`config.mk`:
```
export PLATFORM = ihp-sg13g2
export DESIGN_NAME = mux4_1
export DESIGN_NICKNAME = d
export VERILOG_FILES = /design/src/rtl/mux4_1.sv
export SDC_FILE = /design/constraint.sdc
export NUM_CORES = 1
export LEC_CHECK = 0
export BUFFER_PORTS_ARGS = -buffer_cell sg13g2_buf_2
export CAP_MARGIN = 10
export CORE_AREA = 18 18 81 84
export CTS_BUF_LIST = sg13g2_buf_4 sg13g2_buf_8
export CTS_CLUSTER_SIZE = 6
export DETAILED_ROUTE_END_ITERATION = 8
export DIE_AREA = 0 0 99 102
export SLEW_MARGIN = 25
export SYNTH_ARGS = -nofsm -noshare
export SYNTH_HDL_FRONTEND = slang
export SYNTH_SLANG_ARGS = --single-unit
```
`constraint.sdc`:
```
create_clock -name clk -period 1.1 [get_ports clk]
set_input_delay 0.33 -clock clk [delete_from_list [all_inputs] [get_ports clk]]
set_output_delay 0.33 -clock clk [all_outputs]
set_load 0.02 [all_outputs]
```
`src/rtl/mux4_1.sv`:
```
// 4:1 single-bit multiplexer with a combinational output and a registered copy.
// It also has a one-cycle change flag and a saturating count of output transitions.
module mux4_1 #(
  parameter int unsigned CNT_W = 8
) (
  input  logic             clk,
  input  logic             rst,
  input  logic [1:0]       s,
  input  logic             d0,
  input  logic             d1,
  input  logic             d2,
  input  logic             d3,
  output logic             y,
  output logic             y_q,
  output logic [1:0]       s_q,
  output logic             chg,
  output logic [CNT_W-1:0] cnt
);

  localparam logic [CNT_W-1:0] CNT_MAX = '1;

  logic             y_d;
  logic [1:0]       s_d;
  logic             chg_d;
  logic             chg_q;
  logic [CNT_W-1:0] cnt_d;
  logic [CNT_W-1:0] cnt_q;

  // NOTE: every always_comb output gets a default first so no path can infer a latch.
  always_comb begin
    y = d0;
    case (s)
      2'b00:   y = d0;
      2'b01:   y = d1;
      2'b10:   y = d2;
      2'b11:   y = d3;
      default: y = d0;
    endcase
  end

  // The transition is judged against the flop's current value, so the first
  // edge after reset compares y against the reset value 0.
  always_comb begin
    y_d   = y;
    s_d   = s;
    chg_d = (y != y_q);
    cnt_d = cnt_q;
    if (chg_d && (cnt_q != CNT_MAX)) begin
      cnt_d = cnt_q + CNT_W'(1);
    end
  end

  // NOTE: state flops use non-blocking assignments so all registers update together at the edge.
  always_ff @(posedge clk or posedge rst) begin
    if (rst) begin
      y_q   <= 1'b0;
      s_q   <= 2'b00;
      chg_q <= 1'b0;
      cnt_q <= '0;
    end else begin
      y_q   <= y_d;
      s_q   <= s_d;
      chg_q <= chg_d;
      cnt_q <= cnt_d;
    end
  end

  assign chg = chg_q;
  assign cnt = cnt_q;

endmodule

```
==> results.json, run 1 <==
{
  "outcome": "finished, violations left",
  "violations": "negative setup slack",
  "tightest_slew_ns": 0.175,
  "hp-class": "input pin to flip-flop",
  "drc": 0,
  "setup_ws_ns": -0.0283,
  "rows": 17,
  "period_minus_slack_ns": 1.13,
  "postLayoutCoreUtil": 0.329,
  "synth-seq-cells": 12,
  "r2r_slack_ns": 0.17,
  "r2r_cells": 4,
  "wl_mm": 1.86,
  "timing.rr.start": "cnt[1]",
  "yosys_warnings": 1,
  "worst_path_max_delay_cell": "mux4_1",
  "drtAntennaViolNets": 0,
  "clk_pin_slew_worst_paths_ns": 0.04,
  "pin_count": 21,
  "start_util": 0.229,
  "holdPathStages": 1,
  "first_iter_violations": 11,
  "ys_types": 14,
  "ctsHoldBuffers": 0,
  "place_hpwl_mm": 1.45,
  "setup_tns_ns": -0.0431,
  "antenna_found_initial": 0,
  "via_per_inst": 5.27,
  "cp.arrival_ns": 1.18,
  "dieArea_mm2": 0.0101,
  "tritoncts": "built",
  "track_usage": 0.0280,
  "fin_worst_skew_ns": 0.000378,
  "dpl_cell_area_mm2": 0.00114,
  "ir_worst_vdd_mv": 3.30,
  "htree_levels": 1,
  "layout-drive-gt1-share": 0.440,
  "diodes": 0,
  "min_period_over_period": 1.03,
  "root_buffer": "buf_4",
  "synth_mux_area_frac": 0.0416,
  "finalInstanceArea_mm2": 0.00132,
  "grt_max_degree": 8,
  "max-slew-margin-rel": 0.930,
  "synthXorXnorAreaFrac": 0.0792,
  "clock_path_buffers": 2,
  "layout.cells.non_filler": 75,
  "route.vias.total": 395,
  "reg2reg_to": "cnt[7]",
  "startpoint_type": "input pin",
  "timing.fmax_mhz": 886,
  "dieHeight_um": 102,
  "synth_area_um2": 916,
  "pre_cts_ws_ns": -0.159,
  "cp_max_fo": 5,
  "placedCellCount": 66,
  "rsz0062_at_grt": "yes",
  "crit_buf_inv": 3,
  "max_stage_delay_ns": 0.22,
  "grt_overflow": 0,
  "end_kind": "flip-flop",
  "nets": 85,
  "area_delta_synth_final_pct": 43.8,
  "die_w_um": 99,
  "synth-simple-area-share": 0.149,
  "critPathRequiredTime_ns": 1.15,
  "final_hold_viol_count": 0,
  "clock_sink_count": 12,
  "whs_ns": 0.249,
  "io_buffer_count": 20,
  "power_leakage_nw": 174,
  "cp_cell_sequence": "buf_16, mux4_1, buf_1, xnor2_1, buf_1, nor4_2, xor2_1",
  "gp_congestion": 0.552,
  "cts_buffers": 3,
  "synth_compound_area_frac": 0.0594,
  "critical_path_depth": 7,
  "min_from": "s[0]",
  "avgSynthCellArea_um2": 21.8,
  "nWellTaps": 0,
  "final-setup-viol-count": 4,
  "synth_nets": 50,
  "wl_per_cell_um": 24.8,
  "grt_pass1_wl_mm": 2.92,
  "critPathKind": "input pin to flip-flop",
  "cap_viol_max_count": 0,
  "clkLatencyLatePin_ns": 0.17,
  "yosysSeqAreaShare": 0.642,
  "crit_path_frequent_cell": "buf_1",
  "fin_total_pwr_mw": 1.44,
  "syn-instance-count": 42,
  "drv_slew": 0,
  "synth_comb_area_leader": "simple AND/OR/NAND/NOR gates",
  "core_area_mm2": 0.00401,
  "drt_first_pass_iters": 2,
  "path_delay_family": "XOR/XNOR gates",
  "grt_pass1_vias": 429,
  "whs_endpoint": "s_q[0]",
  "power_density_mw_per_mm2": 1090,
  "drv_fanout": 0
}
## layout by cell type (no fill, tap or decap), drive strengths merged
master,n
nor4,1
inv,5
nand3,1
nor3,3
and4,2
buf,33
dfrbpq,12
o21ai,1
a21oi,5
xnor2,3
xor2,2
mux4,1
nor2,2
nand2,1
and2,3
## final cells by class
cell class | count | area [µm²]
fillers | 275 | 2690
flip-flops and latches | 12 | 588
multi-input cells | 25 | 328
repair buffers | 30 | 325
clock buffers | 3 | 43.5
inverters | 5 | 32.7
## repair_timing
item                                    CTS  global route
resized for setup                         3             8
setup buffers                             2             5
pin swaps                                 1             2
hold endpoints to repair                  0             0
endpoints found under the setup margin    1             9
## registers in the layout, summed over array words and instances (netlist names)
register  flops
s_q           2
chg           1
cnt           8
y_q           1
## layer usage
layer / share of wire / GRT usage / routed length [µm]
Metal2: 0.49 / 0.0630 / 916
Metal5: 0 / 0 / 0
Metal3: 0.50 / 0.0498 / 938
Metal4: 0.0032 / 0 / 6
## worst max path at each step
stage               startpoint     end  slack [ns]
finish                    s[0]  cnt[3]       -0.03
global route              s[0]  cnt[3]       -0.06
CTS                       s[0]       y       0.004
detailed placement        s[0]  cnt[4]       -0.16
global placement          s[0]  cnt[3]       -0.12
floorplan                 s[0]  cnt[3]       -0.11
## kinds of logic after synthesis
group / count (synthesis)
flops: 12
compound gates: 6
simple gates: 13
buf+inv: 5
xor+xnor: 5
mux: 1
## report_power, final
group | internal [mW] | switching, mW
sequential | 0.766 | 0.0713
combinational | 0.194 | 0.225
clock | 0.100 | 0.0826
total | 1.06 | 0.379
## synth_stat cells, drive strengths merged
library cell / count / area (µm²)
a21oi: 5 / 45.4
and2: 3 / 27.2
and4: 2 / 29.0
dfrbpq: 12 / 588
inv: 5 / 27.2
mux4: 1 / 38.1
nand2: 1 / 7.26
nand3: 1 / 9.07
nor2: 2 / 14.5
nor3: 3 / 27.2
nor4: 1 / 21.8
o21ai: 1 / 9.07
xnor2: 3 / 43.5
xor2: 2 / 29.0
(Power assumes the default switching activity.)
==> inputs of run 2 (changes only) <==
Settings changed: BUFFER_PORTS_ARGS -buffer_cell sg13g2_buf_2 to not set, DONT_BUFFER_PORTS set to 1.
==> results.json, run 2 (same netlist as run 1, synthesis figures left out) <==
{
  "tritoncts": "built",
  "startpoint_type": "input pin",
  "start_util": 0.229,
  "diodes": 0,
  "fill_cells": 279,
  "rows": 17,
  "gp_congestion": 0.544,
  "place_hpwl_mm": 1.34,
  "ir_worst_vdd_mv": 8.00,
  "grt_overflow": 0,
  "post_cts_resized": 0,
  "final-setup-viol-count": 0,
  "power_density_mw_per_mm2": 1290,
  "layout-drive-gt1-share": 0.0877,
  "cap_viol_max_count": 0,
  "root_buffer": "buf_4",
  "crit_buf_inv": 1,
  "period_minus_slack_ns": 1.03,
  "layout_common_cells": "dfrbpq_1, buf_1, inv_1, a21oi_1",
  "antenna_found_initial": 0,
  "area_delta_synth_final_pct": 14.5,
  "fin_total_pwr_mw": 1.36,
  "cts_setup_buffers": 0,
  "dieHeight_um": 102,
  "worst_path_max_delay_cell": "mux4_1",
  "pin_count": 21,
  "fin_worst_skew_ns": 0.00200,
  "ctsHoldBuffers": 0,
  "finalInstanceArea_mm2": 0.00105,
  "dpl_cell_area_um2": 983,
  "critPathRequiredTime_ns": 1.15,
  "wl_metal3_um": 958,
  "setup_tns_ns": 0,
  "track_usage": 0.0263,
  "max-slew-margin-rel": 0.925,
  "outcome": "completed",
  "core_area_mm2": 0.00401,
  "max_stage_delay_ns": 0.21,
  "wl_metal2_um": 681,
  "tightest_slew_ns": 0.189,
  "cp_max_fo": 6,
  "wl_mm": 1.65,
  "final_hold_viol_count": 0,
  "end_kind": "flip-flop",
  "nets": 67,
  "grt_pass1_vias": 365,
  "path_delay_family": "XOR/XNOR gates",
  "drv_slew": 0,
  "largest_reg_flops": 8,
  "drtAntennaViolNets": 0,
  "rsz0062_at_grt": "no",
  "first_iter_violations": 5,
  "drc": 0,
  "power_leakage_nw": 187,
  "cp.arrival_ns": 1.08,
  "htree_levels": 1,
  "wl_per_cell_um": 28.9,
  "clock_path_buffers": 2,
  "whs_ns": 0.181,
  "io_buffer_count": 0,
  "clk_pin_slew_worst_paths_ns": 0.05,
  "die_w_um": 99,
  "nWellTaps": 0,
  "dieArea_mm2": 0.0101,
  "route.vias.total": 340,
  "drv_fanout": 0,
  "wl_metal4_um": 6,
  "final_common_cell": "dfrbpq_1",
  "hp-class": "input pin to flip-flop",
  "grt_max_degree": 9,
  "drt_first_pass_iters": 2,
  "min_period_over_period": 0.933,
  "clock_sink_count": 12,
  "cp_cell_sequence": "mux4_1, xnor2_1, buf_1, nor4_2, xor2_1",
  "critPathKind": "input pin to flip-flop",
  "via_per_inst": 5.96,
  "timing.fmax_mhz": 975,
  "clkLatencyLatePin_ns": 0.17,
  "cts_buffers": 3,
  "grt_pass1_wl_mm": 2.66
}
-- run 2: cell count changes in the layout (fill, tap and decap cells not counted), sizes merged --
cell,delta
buf,-18
-- run 2: worst reg2reg max path, delay by kind of cell, from the launching register on --
kind / cells / stage delay (ns)
simple gates: 3 / 0.55
flops: 1 / 0.19
xor+xnor: 1 / 0.10
-- run 2: layout make-up --
class / instances / area [µm²] / share of cell area
sequential: 12 / 588 / 0.561
clock buffer: 3 / 43.5 / 0.0415
timing repair buffer: 12 / 88.9 / 0.0848
inverter: 5 / 27.2 / 0.0260
multi-input combinational: 25 / 301 / 0.287
-- run 2: metrics by stage --
stage	instances	util	worst slack, ns
2_1_floorplan	42	-	-0.110
3_3_place_gp	51	0.245	-0.0466
3_5_place_dp	51	0.245	-0.0673
4_1_cts	54	0.256	0.0911
5_1_grt	57	0.262	0.00874
6_report	57	0.262	0.0740
-- run 2: worst paths after layout --
| path | startpoint | to | slack, ns | depth (start not counted) |
|---|---|---|---|---|
| hold / removal | s[1] | s_q[1] | 0.18 | 0 |
| hold reg to reg | cnt[7] | cnt[7] | 0.39 | 2 |
| min in group asynchronous | rst | cnt[7] | 0.37 | 1 |
| setup reg to reg | cnt[3] | cnt[0] | 0.15 | 4 |
| max in group asynchronous | rst | cnt[2] | 0.52 | 2 |
| setup / recovery | s[0] | cnt[3] | 0.07 | 5 |
-- run 2: power by group --
part	internal [mW]	switching [mW]
registers	0.764	0.0507
logic	0.126	0.223
clock network	0.100	0.0929
total	0.990	0.366
-- run 2: per-layer routing --
metal	share of wire	GRT usage	vias to the layer above
Metal1	-	-	185
Metal2	0.41	0.0498	153
Metal3	0.58	0.0543	2
Metal4	0.0036	0	0
Metal5	0	0	-
==> inputs of run 3 (changes only) <==
Settings changed: CORE_AREA 18 18 81 84 to 20 20 83 86, DIE_AREA 0 0 99 102 to 0 0 103 106.
==> results.json, run 3 (same netlist as run 1, synthesis figures left out) <==
{
  "critical_path_depth": 2,
  "die_w_um": 103,
  "critPathKind": "input pin to primary output",
  "timing.fmax_mhz": 993,
  "io_buffer_count": 0,
  "p_int_mw": 0.986,
  "pwr-share-seq": 0.606,
  "grt_overflow": 0,
  "outcome": "completed",
  "clock_path_buffers": 2,
  "track_usage": 0.0240,
  "dieArea_mm2": 0.0109,
  "power_leakage_nw": 175,
  "area_delta_synth_final_pct": 12.9,
  "place_hpwl_mm": 1.38,
  "crit_buf_inv": 1,
  "drv_slew": 0,
  "hp-class": "input pin to flip-flop",
  "nets": 65,
  "switching_power_mw": 0.359,
  "fin_worst_skew_ns": 0.00169,
  "first_iter_violations": 28,
  "period_minus_slack_ns": 1.01,
  "largest_reg_flops": 8,
  "switching_share": 0.267,
  "combPwrFrac": 0.254,
  "route.vias.total": 318,
  "path_delay_family": "multiplexers",
  "dpl_cell_area_um2": 991,
  "dieHeight_um": 106,
  "grt_max_degree": 9,
  "drc": 0,
  "clkLatencyLatePin_ns": 0.17,
  "fin_total_pwr_mw": 1.35,
  "pin_count": 21,
  "cts_setup_buffers": 0,
  "ctsHoldBuffers": 0,
  "max_stage_delay_ns": 0.21,
  "via_per_inst": 5.78,
  "diodes": 0,
  "wl_per_cell_um": 30.6,
  "worst_path_max_delay_cell": "mux4_1",
  "startpoint_type": "input pin",
  "max-slew-margin-rel": 0.910,
  "p_clk_frac": 0.140,
  "tightest_slew_ns": 0.227,
  "nWellTaps": 0,
  "layout_common_cells": "dfrbpq_1, buf_1, inv_1, a21oi_1",
  "cp.arrival_ns": 0.68,
  "cts_buffers": 3,
  "drv_fanout": 0,
  "grt_pass1_wl_mm": 2.55,
  "holdPathStages": 0,
  "rows": 16,
  "rsz0062_at_grt": "no",
  "drt_first_pass_iters": 2,
  "cap_viol_max_count": 0,
  "clk_pin_slew_worst_paths_ns": 0.04,
  "drtAntennaViolNets": 0,
  "layout-drive-gt1-share": 0.0909,
  "antenna_found_initial": 0,
  "grt_pass1_vias": 359,
  "cp_cell_sequence": "mux4_1, buf_1",
  "wl_mm": 1.68,
  "end_kind": "primary output",
  "min_period_over_period": 0.915,
  "whs_ns": 0.183,
  "start_util": 0.243,
  "final_common_cell": "dfrbpq_1",
  "post_cts_resized": 0,
  "gp_congestion": 0.624,
  "final-setup-viol-count": 0,
  "core_area_mm2": 0.00377,
  "critPathRequiredTime_ns": 0.77,
  "power_density_mw_per_mm2": 1300,
  "htree_levels": 1,
  "final_hold_viol_count": 0,
  "fill_cells": 257,
  "cp_max_fo": 2,
  "r2r_cells": 4,
  "tritoncts": "built",
  "finalInstanceArea_mm2": 0.00103,
  "clock_sink_count": 12,
  "ir_worst_vdd_mv": 4.20,
  "root_buffer": "buf_4"
}
## run 3: cell count changes in the layout (fill, tap and decap cells not counted), sizes merged
| cell | previous run | this run |
|---|---|---|
| buf | 15 | 13 |
## run 3: cell type report
type / instances / area (µm²) / area share
sequential: 12 / 588 / 0.568
inverter: 5 / 27.2 / 0.0263
clock buffer: 3 / 43.5 / 0.0421
timing repair buffer: 10 / 74.4 / 0.0719
multi-input combinational: 25 / 301 / 0.291
## run 3: through the flow
step	setup TNS, ns	worst slack [ns]	instances	util
6_report	0	0.0933	55	0.274
2_1_floorplan	-0.649	-0.110	42	-
3_3_place_gp	-0.255	-0.0503	52	0.263
4_1_cts	0	0.0899	55	0.274
5_1_grt	0	0.0679	55	0.274
3_5_place_dp	-0.363	-0.0776	52	0.263
## run 3: path summary, 6_finish.rpt
path                            startpoint  endpoint  slack (ns)
worst max-delay path                  s[0]         y        0.09
worst min-delay path                  s[1]    s_q[1]        0.18
worst max register to register      cnt[3]    cnt[4]        0.15
worst min register to register      cnt[7]    cnt[7]        0.39
max in group asynchronous              rst    cnt[3]        0.52
min in group asynchronous              rst    cnt[7]        0.38
## run 3: power groups by stage
stage / Combinational, mW / Sequential, mW / Clock (mW)
final: 0.342 / 0.815 / 0.188
after global routing: 0.392 / 0.825 / 0.214
after CTS: 0.356 / 0.817 / 0.197
after detailed placement: 0.354 / 0.824 / 0
after global placement: 0.350 / 0.823 / 0
after floorplan: 0.152 / 0.902 / 0
## run 3: routing by layer
metal   wire (µm)  global-route usage  vias to the layer above
Metal1          -                   -                      182
Metal3        953              0.0490                        3
Metal2        719              0.0460                      133
Metal4          8                   0                        0
Metal5          0                   0                        -
